`config.mk`:
```
export PLATFORM = asap7
export DESIGN_NAME = multicycle_ctrl
export DESIGN_NICKNAME = d
export VERILOG_FILES = /design/src/rtl/cpu_pkg.sv /design/src/rtl/instr_fields.sv /design/src/rtl/multicycle_ctrl.sv
export SDC_FILE = /design/constraint.sdc
export NUM_CORES = 1
export LEC_CHECK = 0
export BUFFER_PORTS_ARGS = -buffer_cell BUFx4_ASAP7_75t_R
export CAP_MARGIN = 40
export CORE_MARGIN = 1.5
export CORE_UTILIZATION = 27
export CORNER = TC
export DETAILED_ROUTE_END_ITERATION = 6
export PLACE_DENSITY = 0.57
export SLEW_MARGIN = 20
export SYNTH_ARGS = -nofsm -noshare
export SYNTH_HDL_FRONTEND = slang
export SYNTH_HIERARCHICAL = 1
export SYNTH_MINIMUM_KEEP_SIZE = 0
export SYNTH_SLANG_ARGS = --single-unit
```
`constraint.sdc`:
```
# times in ps, capacitances in fF
create_clock -name clk -period 781 [get_ports clk]
set_input_delay 78.1 -clock clk [delete_from_list [all_inputs] [get_ports clk]]
set_output_delay 78.1 -clock clk [all_outputs]
set_load 3 [all_outputs]
```
`src/rtl/cpu_pkg.sv`:
```
// Shared definitions for the multicycle controller: opcode constants,
// FSM state encoding, fault codes, the decoded-field bundle and small
// helper functions used by the control logic.
package cpu_pkg;

  localparam logic [5:0] OP_ADD = 6'b100000;
  localparam logic [5:0] OP_SUB = 6'b100010;
  localparam logic [5:0] OP_J   = 6'b000010;

  typedef enum logic [2:0] {
    ST_IDLE   = 3'd0,
    ST_FETCH  = 3'd1,
    ST_DECODE = 3'd2,
    ST_EXEC   = 3'd3,
    ST_WB     = 3'd4,
    ST_JUMP   = 3'd5,
    ST_HALT   = 3'd6
  } state_e;

  typedef enum logic [1:0] {
    FAULT_NONE    = 2'd0,
    FAULT_ILLEGAL = 2'd1,
    FAULT_TIMEOUT = 2'd2
  } fault_e;

  // Decoded view of an instruction word.
  typedef struct packed {
    logic [5:0]  opcode;
    logic [4:0]  rs;
    logic [4:0]  rt;
    logic [4:0]  rd;
    logic [25:0] target;
  } fields_t;

  function automatic logic is_alu_op(input logic [5:0] op);
    return (op == OP_ADD) || (op == OP_SUB);
  endfunction

  // Retired-instruction counter increments but never wraps.
  function automatic logic [15:0] sat_inc16(input logic [15:0] v);
    return (v == 16'hFFFF) ? v : v + 16'd1;
  endfunction

endpackage

```
`src/rtl/instr_fields.sv`:
```
// Purely combinational instruction field extraction, shared by the
// controller and the datapath.
// Ports:
//   ir_i      instruction register contents
//   fields_o  opcode [31:26], rs [25:21], rt [20:16], rd [15:11],
//             jump target [25:0]
module instr_fields
  import cpu_pkg::*;
(
  input  logic [31:0] ir_i,
  output fields_t     fields_o
);

  assign fields_o.opcode = ir_i[31:26];
  assign fields_o.rs     = ir_i[25:21];
  assign fields_o.rt     = ir_i[20:16];
  assign fields_o.rd     = ir_i[15:11];
  assign fields_o.target = ir_i[25:0];

endmodule

```
`src/rtl/multicycle_ctrl.sv`:
```
// Multicycle instruction controller: fetches a word over a req/ack
// instruction port, decodes ADD/SUB/J, sequences EXEC/WB or JUMP, keeps
// the program counter and a saturating retired-instruction count, and
// stops in an absorbing HALT state on an illegal opcode or fetch timeout.
// Ports:
//   clk, rst_n              clock, asynchronous active-low reset
//   imem_req/addr           fetch request and address (= pc)
//   imem_rdata/ack          fetched word and completion strobe
//   rs/rt/rd_addr           register-file addresses (DECODE/EXEC/WB only)
//   alu_op                  0 add, 1 subtract (SUB in EXEC/WB)
//   rf_we                   one-cycle register-file write pulse in WB
//   pc                      program counter
//   halt, fault_code        sticky fault indication and its cause
//   retired                 retired-instruction count, saturating
module multicycle_ctrl
  import cpu_pkg::*;
#(
  parameter logic [31:0] RESET_PC    = 32'h0000_0000,
  parameter int unsigned ACK_TIMEOUT = 16
) (
  input  logic        clk,
  input  logic        rst_n,
  output logic        imem_req,
  output logic [31:0] imem_addr,
  input  logic [31:0] imem_rdata,
  input  logic        imem_ack,
  output logic [4:0]  rs_addr,
  output logic [4:0]  rt_addr,
  output logic [4:0]  rd_addr,
  output logic        alu_op,
  output logic        rf_we,
  output logic [31:0] pc,
  output logic        halt,
  output logic [1:0]  fault_code,
  output logic [15:0] retired
);

  localparam bit          TIMEOUT_EN = (ACK_TIMEOUT != 0);
  // Wait-count value seen in the last permitted FETCH cycle.
  localparam logic [15:0] TO_LAST    =
    TIMEOUT_EN ? 16'(ACK_TIMEOUT - 1) : 16'd0;

  state_e      state_q,   state_d;
  logic [31:0] pc_q,      pc_d;
  logic [31:0] ir_q,      ir_d;
  logic [15:0] retired_q, retired_d;
  logic [15:0] wait_q,    wait_d;
  fault_e      fault_q,   fault_d;

  fields_t     fields;
  logic        fields_en;
  logic        is_sub;

  instr_fields u_fields (
    .ir_i     (ir_q),
    .fields_o (fields)
  );

  assign is_sub = (fields.opcode == OP_SUB);

  // NOTE: sequential state uses non-blocking assignments so every register
  // samples the pre-edge values of the others; IR is an ordinary register,
  // not a memory, so it is reset along with the rest of the state.
  always_ff @(posedge clk or negedge rst_n) begin
    if (!rst_n) begin
      state_q   <= ST_IDLE;
      pc_q      <= RESET_PC;
      ir_q      <= '0;
      retired_q <= '0;
      wait_q    <= '0;
      fault_q   <= FAULT_NONE;
    end else begin
      state_q   <= state_d;
      pc_q      <= pc_d;
      ir_q      <= ir_d;
      retired_q <= retired_d;
      wait_q    <= wait_d;
      fault_q   <= fault_d;
    end
  end

  // NOTE: every signal written here gets a default first, so no path
  // through the case statement can leave one unassigned and infer a latch.
  always_comb begin
    state_d   = state_q;
    pc_d      = pc_q;
    ir_d      = ir_q;
    retired_d = retired_q;
    wait_d    = '0;          // only FETCH keeps counting
    fault_d   = fault_q;
    imem_req  = 1'b0;
    rf_we     = 1'b0;
    alu_op    = 1'b0;
    fields_en = 1'b0;

    unique case (state_q)
      ST_IDLE: state_d = ST_FETCH;

      ST_FETCH: begin
        imem_req = 1'b1;
        if (imem_ack) begin
          ir_d    = imem_rdata;
          state_d = ST_DECODE;
        end else if (TIMEOUT_EN && (wait_q == TO_LAST)) begin
          state_d = ST_HALT;
          fault_d = FAULT_TIMEOUT;
        end else if (TIMEOUT_EN) begin
          wait_d  = wait_q + 16'd1;
        end
      end

      ST_DECODE: begin
        fields_en = 1'b1;
        if (is_alu_op(fields.opcode)) begin
          state_d = ST_EXEC;
        end else if (fields.opcode == OP_J) begin
          state_d = ST_JUMP;
        end else begin
          state_d = ST_HALT;
          fault_d = FAULT_ILLEGAL;
        end
      end

      ST_EXEC: begin
        fields_en = 1'b1;
        alu_op    = is_sub;
        state_d   = ST_WB;
      end

      ST_WB: begin
        fields_en = 1'b1;
        alu_op    = is_sub;
        rf_we     = 1'b1;
        pc_d      = pc_q + 32'd4;   // wraps naturally at 2^32
        retired_d = sat_inc16(retired_q);
        state_d   = ST_FETCH;
      end

      ST_JUMP: begin
        // Pseudo-direct jump: keep the current 256 MB region.
        pc_d      = {pc_q[31:28], fields.target, 2'b00};
        retired_d = sat_inc16(retired_q);
        state_d   = ST_FETCH;
      end

      ST_HALT: state_d = ST_HALT;

      default: state_d = ST_HALT;
    endcase
  end

  // Register addresses are only meaningful while an ALU instruction is in
  // flight; elsewhere they are held at zero.
  assign rs_addr    = fields_en ? fields.rs : 5'd0;
  assign rt_addr    = fields_en ? fields.rt : 5'd0;
  assign rd_addr    = fields_en ? fields.rd : 5'd0;

  assign imem_addr  = pc_q;
  assign pc         = pc_q;
  assign halt       = (state_q == ST_HALT);
  assign fault_code = fault_q;
  assign retired    = retired_q;

endmodule

```
[Word level (Yosys, flattened, before mapping)]
Cells that the tools add are included.
Widths: inputs -> output; s select.
Storage, ports and cells
  flip-flop bits (word level): 101
  output and inout port bits: 101
  input port bits: 35
  word-level logic and storage cells: 61
Cells by class
  reductions and logical operators: 12
  bitwise logic cells: 2
  equal/unequal tests: 16
  mux-type cells: 21
  $add $sub $neg: 3
Operator list (count)
  $pmux 32 s2: 1
  $mux 16: 3
  $add 16x1->16 const B: 2
  $add 32x3->32 const B: 1
  $eq 16x16->1 const B: 1
  $eq 16x4->1 const B: 1
  $mux 5: 3
  $eq 6x6->1 const B: 2
  $pmux 3 s4: 1
  $mux 2: 5
  $eq 3x3->1 const B: 3
  $mux 3: 3
  $ne 2x2->1 const B: 4
  $eq 3x2->1 const B: 2
  $eq 6x2->1 const B: 1
  $reduce_and 2->1: 3
  $reduce_or 3->1: 2
  $reduce_and 5->1: 1
  $mux 1: 4
  $pmux 2 s2: 1
  $reduce_bool 2->1: 2
  $reduce_or 2->1: 2
  $eq 3x1->1 const B: 1
  $logic_not 3->1: 1
  3 further kinds: 4

[Longest topological paths before layout]
Gate-level depths: netlist of run 1.
  word-level depth: 4
  mapped depth: 7
  depth with buffers taken out: 5

[Modules after synthesis]
The synthesis of run 1 kept the hierarchy.
By module, submodules not included
  multicycle_ctrl: area each 84.360 um2, cells an instance 630, seq. area each 37.529 um2, instances 1
  instr_fields: area each 3.426 um2, cells an instance 47, seq. area each 0.000 um2, instances 1

[Least setup slack after synthesis of run 1]
OpenSTA, ideal clock, no wires.
  kind: register to output
  start point: register state_q[0]
  end point: output port rd_addr[0]
  data required time: 702.9 ps
  path buffers: 1
  setup slack: 437.8 ps
  stages on the path, launching flop included: 7
  arrival: 265.1 ps
  path through: DFFASRHQNx1 > INVx1 > OR3x1 > INVx1 > AO21x1 > BUFx2 > AND2x2
Between the ends
  cells in the longest elaborated chain, start to end: 4
  elaborated cells on any way between the ends: 6
  those cells by class: eq/ne (3); mux (2); reduce/logical (1)
RTL lines
  start: declaration: RTL line multicycle_ctrl.sv:43  | state_e state_q, state_d;
  start signal: assignment: RTL line multicycle_ctrl.sv:73  | state_q <= state_d;
  $eq 3x3->1 / $eq 3x2->1 (equally long branches): RTL line multicycle_ctrl.sv:96  | unique case (state_q)
  $reduce_or 3->1 (no source line) (*)
  $mux 1 (*): RTL line multicycle_ctrl.sv:96
  $mux 5 (*): RTL line multicycle_ctrl.sv:156  | assign rd_addr = fields_en ? fields.rd : 5'd0;
  end: declaration: RTL line multicycle_ctrl.sv:29  | output logic [4:0] rd_addr,
Mark *: on every way between the ends. The rest lies on a longest branch, timed or not.

[Final worst setup path of run 1]
  start point: register state_q[1]
  end point: output port rs_addr[3]
Between the ends
  cells in the longest elaborated chain, start to end: 4
  elaborated cells on any way between the ends: 6
  those cells by class: eq/ne (3); mux (2); reduce/logical (1)
RTL lines
  $eq 3x3->1 / $eq 3x2->1 (equally long branches): RTL line multicycle_ctrl.sv:96
  $reduce_or 3->1 (no source line) (*)
  $mux 1 (*): RTL line multicycle_ctrl.sv:96
  $mux 5 (*): RTL line multicycle_ctrl.sv:154  | assign rs_addr = fields_en ? fields.rs : 5'd0;
  end: declaration: RTL line multicycle_ctrl.sv:27  | output logic [4:0] rs_addr,
Marks and branches as above.

==> run metrics, run 1 <==
status completed; M4 wire len 175 µm; DR DRC count 0; largest net degree at the start of global routing 65; unrepaired setup endpoints after global routing false; M3 wire length 950 µm; CP endpoint kind output port; Top cell by count, worst path INVx1; Mapped Cells 677; Chip Width 21.0 µm; H-tree depth 3; final worst slack 203 ps; Flop pwr share 33.1%; register area share after synthesis 42.8%; Sw Share 43.2%; Clk pwr share 10.4%; ys flop type DFFASRHQNx1; I/O Pins 136; drt total wl 2100 µm; final cell count without fillers 946; P_sw 346 µW; Worst Setup Start Kind register; dominant cell type by area after synthesis DFFASRHQNx1; final core occ 32.1%; Int Pwr 454 µW; Setup Fix Bufs, Post-CTS 0; IO buf count 131; GRT overflow 0; Post-Syn Area 87.8 µm²; Final Cycle Share 74.0%; CP max stage delay 117 ps; total core area 320 µm²; Peak VDD IR 1.53 mV; Max clock buf depth 2; DR iter-0 viols 140; Nets 844; DRT M2 WL 902 µm; Clock Skews 4.98 ps; synth top area cells DFFASRHQNx1 (43%), BUFx2 (9.5%), AO21x1 (5.7%); clock-pin slew on the worst setup and hold paths 31 ps; die area 442 µm²; Final setup viols 0; DR pass1 iterations 3; TNS Setup 0 ps; crit path kind register to output port; dpl ws 285 ps; CP required 703 ps; Vias 6198; Slew HR 25.0%; Antenna Nets Post-Route 0; syn avg cell area 0.130 µm²; WL/cell 2.22 µm; power share of the combinational group 56.5%; DP HPWL 1570 µm; Avg Vias per Cell 6.55; layout cell share with drive strength beyond 1 29.5%; initial core utilization 27.4%; GP Congestion 0.537; Slew Limit Fails 0; crit-path max FO 21; leakage 0.0732 µW; placed cell count 930; min Tclk post-route 578 ps; Die Y 21.0 µm; arrival time of the worst setup path 500 ps; number of diodes 0; HP Class input port to asynchronous set/reset pin; Slew @ Worst Pin 240 ps; post-CTS sizing 0; count of clock tree sinks 99; CTS tree done; asr flop ratio synth 100%; CTS buffer count 9; Synth Register Bits 99; Yosys warnings 33; first-pass GRT wire length 3200 µm; Root Driver BUFx4; CP max-delay cell DFFASRHQNx1; Pwr Total 800 µW; Final Hold Viols 0; Max-Cap Viols 0; CP top delay family buffers and inverters; Clock Latency Late Sink 68 ps; Yosys top cell area share 42.8%; Syn-to-layout area delta 17.3%; vias in the first global route 5626; num rows 66; Pwr per Cell Area 7770 nW/µm²; critical-path cell list INVx1 > OR3x1 > INVx1 > AO21x1 > AND2x2 > BUFx4; Total GRT Usage 5.73%; worst path bufs/invs 3; Yosys cell types 32; cts hold-fix bufs 0; fmax 1730 MHz
[cell usage in the layout, fill, tap and decap left out, types with 2 or more instances in the layout]
master       netlist  layout
AND2x2            26      26
AND3x1            20      20
AND4x1             9       9
AND5x1             3       3
AO21x1            57      57
AO221x1            2       2
AO32x1             4       4
AOI211x1           6       6
AOI21x1            6       6
AOI22x1            3       3
BUFx3              0       3
BUFx4              0     140
DFFASRHQNx1       99      99
INVx1             90      90
INVx3              0       4
INVx4              0       2
NAND2x1           18      18
NAND3x1            2       2
NOR2x1            46      46
NOR3x1             4       4
OA211x2            9       9
OA21x2            17      17
OA22x2             2       2
OAI21x1           13      13
OAI22x1            3       3
OR2x2             14      14
OR3x1             41      41
OR4x1             33      33
OR5x1             11      11
TIEHIx1            1      99
TIELOx1            1       4
XNOR2x2           19      19
XOR2x2             2       2
[cell families (layout without fill, tap and decap cells)]
| kind of cell | after synthesis | count (layout) | share of synthesized area, % |
|---|---|---|---|
| simple gates | 227 | 227 | 24.3 |
| buf+inv | 205 | 241 | 14.1 |
| compound gates | 123 | 123 | 14.9 |
| flops | 99 | 99 | 42.8 |
| xor+xnor | 21 | 21 | 3.84 |
| other cells | 2 | 103 | 0.0997 |
[cell type report]
type,count,area (µm²)
clock buffer,10,1.12
fill,1537,217
tie,103,4.51
timing repair buffer,135,13.8
clock inverter,6,0.467
multi-input combinational,371,37.8
tap,132,3.85
inverter,90,3.94
sequential,99,37.5
[worst register-to-register path, stage by stage, from the launching register on]
cell         delay, ps
DFFASRHQNx1        139
INVx1               91
NAND2x1            144
AOI211x1            49
XNOR2x2             38
[synth_stat cells (all sizes together), types with 3 or more instances]
cell	n
NOR2	46
OAI22	3
BUF	115
AND4	9
OA211	9
XNOR2	19
OA21	17
AND2	26
AO21	57
AO32	4
AOI211	6
AOI22	3
OAI21	13
OR3	41
NAND2	18
AND5	3
OR4	33
OR2	14
DFFASRHQN	99
AOI21	6
AND3	20
NOR3	4
OR5	11
INV	90
[per-layer routing]
layer  up-vias  part of all wire, %  GRT usage (%)
M7           -                    0              0
M6           0                    0              0
M5           0                  3.5           1.57
M4          86                  8.3           2.21
M3         322                   45           10.6
M2        3450                   43           13.7
M1        2340                    -              -
[sequential cells by signal (all words and copies together) (netlist names)]
| signal | flops |
|---|---|
| fault_code | 2 |
| imem_addr | 30 |
| ir_q | 32 |
| retired | 16 |
| state_q | 3 |
| wait_q | 16 |
[power by group through the flow]
stage	Clock, µW	Sequential, µW	Combinational, µW
2_1_floorplan	0	251	392
3_3_place_gp	0	269	455
3_5_place_dp	0	269	456
4_1_cts	84.8	265	458
5_1_grt	89.4	270	478
6_report	83.0	265	452
[stage by stage]
step | hold slack [ps] | instance area (µm²)
after floorplan | 56.2 | 92.2
after global placement | 59.0 | 101
after detailed placement | 58.6 | 101
after CTS | 26.2 | 103
after global routing | 22.3 | 103
final | 25.2 | 103
[worst paths after layout]
kind                           startpoint       endpoint  slack [ps]  cells after the start
max                            state_q[1]     rs_addr[3]         203                      6
min                                 rst_n        ir_q[6]          25                      1
max reg2reg                    state_q[2]     retired[4]         305                      4
min reg2reg                 fault_code[1]  fault_code[1]          57                      1
max in group asynchronous           rst_n    retired[15]         619                      2
min in group clk           imem_rdata[24]       ir_q[24]          32                      2
Power figures use the tool's default switching activity.
==> inputs of run 2 (changes only) <==
Clock period 781 ps to 560 ps, I/O delays scaled along.
==> run metrics, run 2 (synthesis gave the netlist of run 1 again) <==
Clock Latency Late Sink 67 ps; Avg Vias per Cell 6.64; final core occ 32.4%; H-tree depth 3; layout cell share with drive strength beyond 1 29.9%; M3 wire length 936 µm; Syn-to-layout area delta 18.3%; Reg area 37.5 µm²; Die Y 21.0 µm; WL/cell 2.21 µm; CP top delay family buffers and inverters; FILL cells 1543; DRT M2 WL 897 µm; Root Driver BUFx4; Setup Fix Bufs, Post-CTS 0; Total GRT Usage 5.72%; crit path kind register to output port; largest net degree at the start of global routing 76; cts hold-fix bufs 0; unrepaired setup endpoints after global routing false; Chip Width 21.0 µm; final instance area 104 µm²; Top cell by count, worst path INVx1; Nets 850; fmax 2300 MHz; post-CTS sizing 0; GP Congestion 0.540; IO buf count 131; first-pass GRT wire length 3150 µm; initial core utilization 27.4%; HP Class input port to register; CTS tree done; drt total wl 2100 µm; placed inst area 102 µm²; GRT overflow 0; CP max stage delay 60 ps; M4 wire len 196 µm; clock-pin slew on the worst setup and hold paths 28 ps; CTS buffer count 9; Peak VDD IR 2.10 mV; total core area 320 µm²; min Tclk post-route 434 ps; most common cell after layout, fill and taps aside BUFx4; DR pass1 iterations 3; die area 442 µm²; I/O Pins 136; DR iter-0 viols 194; Slew @ Worst Pin 232 ps; TNS Setup 0 ps; Clock Skews 4.87 ps; max FFs per register 32; CP max-delay cell AO21x1; DR DRC count 0; Worst Setup Start Kind register; number of diodes 0; Max-Cap Viols 0; critical-path cell list BUFx3 > INVx1 > OR3x1 > INVx1 > AO21x1 > AND2x2 > BUFx4; Final Cycle Share 77.5%; Slew HR 27.4%; CP required 504 ps; Slew Limit Fails 0; Final Hold Viols 0; DP HPWL 1570 µm; status completed; Multi-input gate area 37.8 µm²; worst path bufs/invs 4; crit-path max FO 17; Max clock buf depth 2; placed cell count 934; num rows 66; count of clock tree sinks 99; Vias 6310; Top reg by flops ir_q; final cell count without fillers 951; leakage 0.0749 µW; Final setup viols 0; most frequent cells in the layout BUFx4 (140), DFFASRHQNx1 (99), TIEHIx1 (99), INVx1 (90), AO21x1 (57); CP endpoint kind output port; Pwr per Cell Area 10900 nW/µm²; vias in the first global route 5604; Antenna Nets Post-Route 0; arrival time of the worst setup path 378 ps
==> run 2: cell types whose count changed in the layout (fill, tap and decap cells not counted), sizes merged <==
cell,previous run,this run
INV,96,91
BUF,145,155
==> run 2: stage by stage <==
stage	total power [µW]	hold WS, ps	worst slack [ps]
2_1_floorplan	896	34.8	239
3_3_place_gp	1020	59.2	210
3_5_place_dp	1020	60.2	202
4_1_cts	1140	7.71	121
5_1_grt	1180	2.93	100
6_report	1130	12.0	126
==> run 2: where the power goes <==
part	total (µW)	internal, µW	switching, µW
combinational	657	317	339
clock	121	52.7	68.1
sequential	357	284	72.7
==> run 2: worst paths after layout <==
| check | start | endpoint | slack [ps] | cells past startpoint |
|---|---|---|---|---|
| worst max-delay path | state_q[1] | rs_addr[3] | 126 | 7 |
| worst min-delay path | imem_rdata[24] | ir_q[24] | 12 | 2 |
| worst max register to register | imem_addr[2] | imem_addr[30] | 202 | 4 |
| worst min register to register | fault_code[1] | fault_code[1] | 59 | 1 |
| max in group asynchronous | rst_n | ir_q[28] | 429 | 2 |
| min in group asynchronous | rst_n | ir_q[6] | 14 | 1 |
==> run 2: routing by layer <==
layer  up-vias  track usage (%)  part of all wire (%)
M6           2                0                     0
M1        2351                -                     -
M3         356             10.2                    45
M2        3518             14.1                    43
M7           -                0                     0
M4          81             2.37                   9.3
M5           2             1.54                   3.4
==> run 2: worst register-to-register path, delay by kind of cell (launching register included) <==
family	cells	stage delay (ps)
xor gates and xnor gates	1	30
DFF	1	78
and+or+nand+nor	3	235
==> run 2: final cells by class <==
cell class                 instances  share of cell area [%]
multi-input combinational        371                    36.4
sequential                        99                    36.1
timing repair buffer             141                    14.0
tie                              103                    4.34
inverter                          90                    3.79
tap                              132                    3.71
clock buffer                      14                    1.56
clock inverter                     1                  0.0702
==> inputs of run 3 (changes only) <==
Settings changed: PLACE_DENSITY 0.57 to 0.58.
Clock period 560 ps to 360 ps, I/O delays scaled along.
==> run metrics, run 3 (synthesis gave the netlist of run 1 again) <==
GP Congestion 0.550; Max-Cap Viols 0; DP HPWL 1610 µm; clock-pin slew on the worst setup and hold paths 33 ps; GRT overflow 0; R2R depth 4; die area 442 µm²; Nets 895; Total GRT Usage 5.89%; CTS buffer count 9; DR pass1 iterations 4; WL/cell 2.16 µm; Hold Slack 1.85 ps; Clock Latency Late Sink 69 ps; drt total wl 2150 µm; crit path kind register to output port; Pwr per Cell Area 16500 nW/µm²; number of diodes 0; first-pass GRT wire length 3270 µm; count of clock tree sinks 99; Slew @ Worst Pin 164 ps; Max clock buf depth 2; M4 wire len 196 µm; Top Metal Used M5; FILL cells 1530; vias in the first global route 6034; I/O Pins 136; Chip Width 21.0 µm; H-tree depth 3; initial core utilization 27.4%; most frequent cells in the layout BUFx4 (140), DFFASRHQNx1 (99), TIEHIx1 (99), INVx1 (89), AO21x1 (56); TNS Setup 0 ps; Slew HR 48.6%; DR DRC count 0; largest net degree at the start of global routing 55; HP Class input port to asynchronous set/reset pin; fmax 2950 MHz; Reg area 37.5 µm²; Avg Vias per Cell 6.56; Die Y 21.0 µm; Multi-input gate area 37.9 µm²; M3 wire length 951 µm; max FFs per register 32; Final Cycle Share 94.3%; Worst Setup Start Kind register; layout cell share with drive strength beyond 1 33.9%; IO buf count 131; DRT M2 WL 910 µm; most common cell after layout, fill and taps aside BUFx4; arrival time of the worst setup path 303 ps; CP required 324 ps; CTS tree done; min Tclk post-route 339 ps; unrepaired setup endpoints after global routing false; Vias 6537; total core area 320 µm²; Pwr Total 1780 µW; Clock Skews 6.37 ps; num rows 66; Top reg by flops ir_q; Slew Limit Fails 0; crit-path max FO 8; Antenna Nets Post-Route 0; Peak VDD IR 3.33 mV; Final setup viols 0; leakage 0.0795 µW; status completed; CP endpoint kind output port; Root Driver BUFx4; Syn-to-layout area delta 22.5%; DR iter-0 viols 101; Final Hold Viols 0
-- run 3: cell types whose count changed in the layout (fill, tap and decap cells not counted), moves of 2 or more --
cell / previous run / this run
BUFx2: 2 / 36
BUFx8: 2 / 0
BUFx3: 7 / 10
INVx5: 0 / 2
BUFx6f: 2 / 8
AO21x2: 0 / 2
-- run 3: worst paths after layout --
check	start	end	slack (ps)
worst max-delay path	state_q[0]	rd_addr[3]	21
worst min-delay path	rst_n	ir_q[5]	2
worst max register to register	imem_addr[5]	imem_addr[28]	39
worst min register to register	fault_code[1]	fault_code[1]	59
max in group asynchronous	rst_n	retired[11]	242
min in group clk	imem_rdata[6]	ir_q[6]	6
-- run 3: cell type report --
cell class | instances | share of cell area, %
clock buffers | 11 | 1.11
flip-flops and latches | 99 | 34.9
multi-input cells | 372 | 35.2
clock inverters | 5 | 0.407
inverters | 90 | 3.67
tie cells | 103 | 4.19
repair buffers | 185 | 16.9
well taps | 132 | 3.58
-- run 3: power breakdown --
| group | switching [µW] | internal (µW) |
|---|---|---|
| Sequential | 105 | 442 |
| Clock | 116 | 66.8 |
| Combinational | 541 | 508 |
| Total | 762 | 1020 |
-- run 3: timing repair --
action	in CTS	in global routing
setup endpoints to repair	15	15
setup buffers	1	0
cloned	1	0
gates resized for setup	2	1
endpoints found under the hold margin	85	2
hold buffers	33	2
-- run 3: layer usage --
metal  track usage [%]  vias up
M4                1.92       86
M6                   0        0
M2                14.4     3607
M1                   -     2444
M3                10.8      400
M5                1.88        0
M7                   0        -
-- run 3: worst max-delay path: stages (launching register included) --
cell	delay (ps)
DFFASRHQNx1	65
INVx1	19
OR3x1	34
INVx2	23
AO21x2	40
AND2x2	26
BUFx4	28
-- run 3: through the flow --
step           setup slack (ps)  utilization [%]  cell area [µm²]  std cells
3_5_place_dp               40.0             32.2              103        944
5_1_grt                    1.76             33.6              108        997
6_report                   20.7             33.6              108        997
4_1_cts                    2.58             33.5              107        995
3_3_place_gp               45.9             32.2              103        944
2_1_floorplan              58.9                -             92.2        778
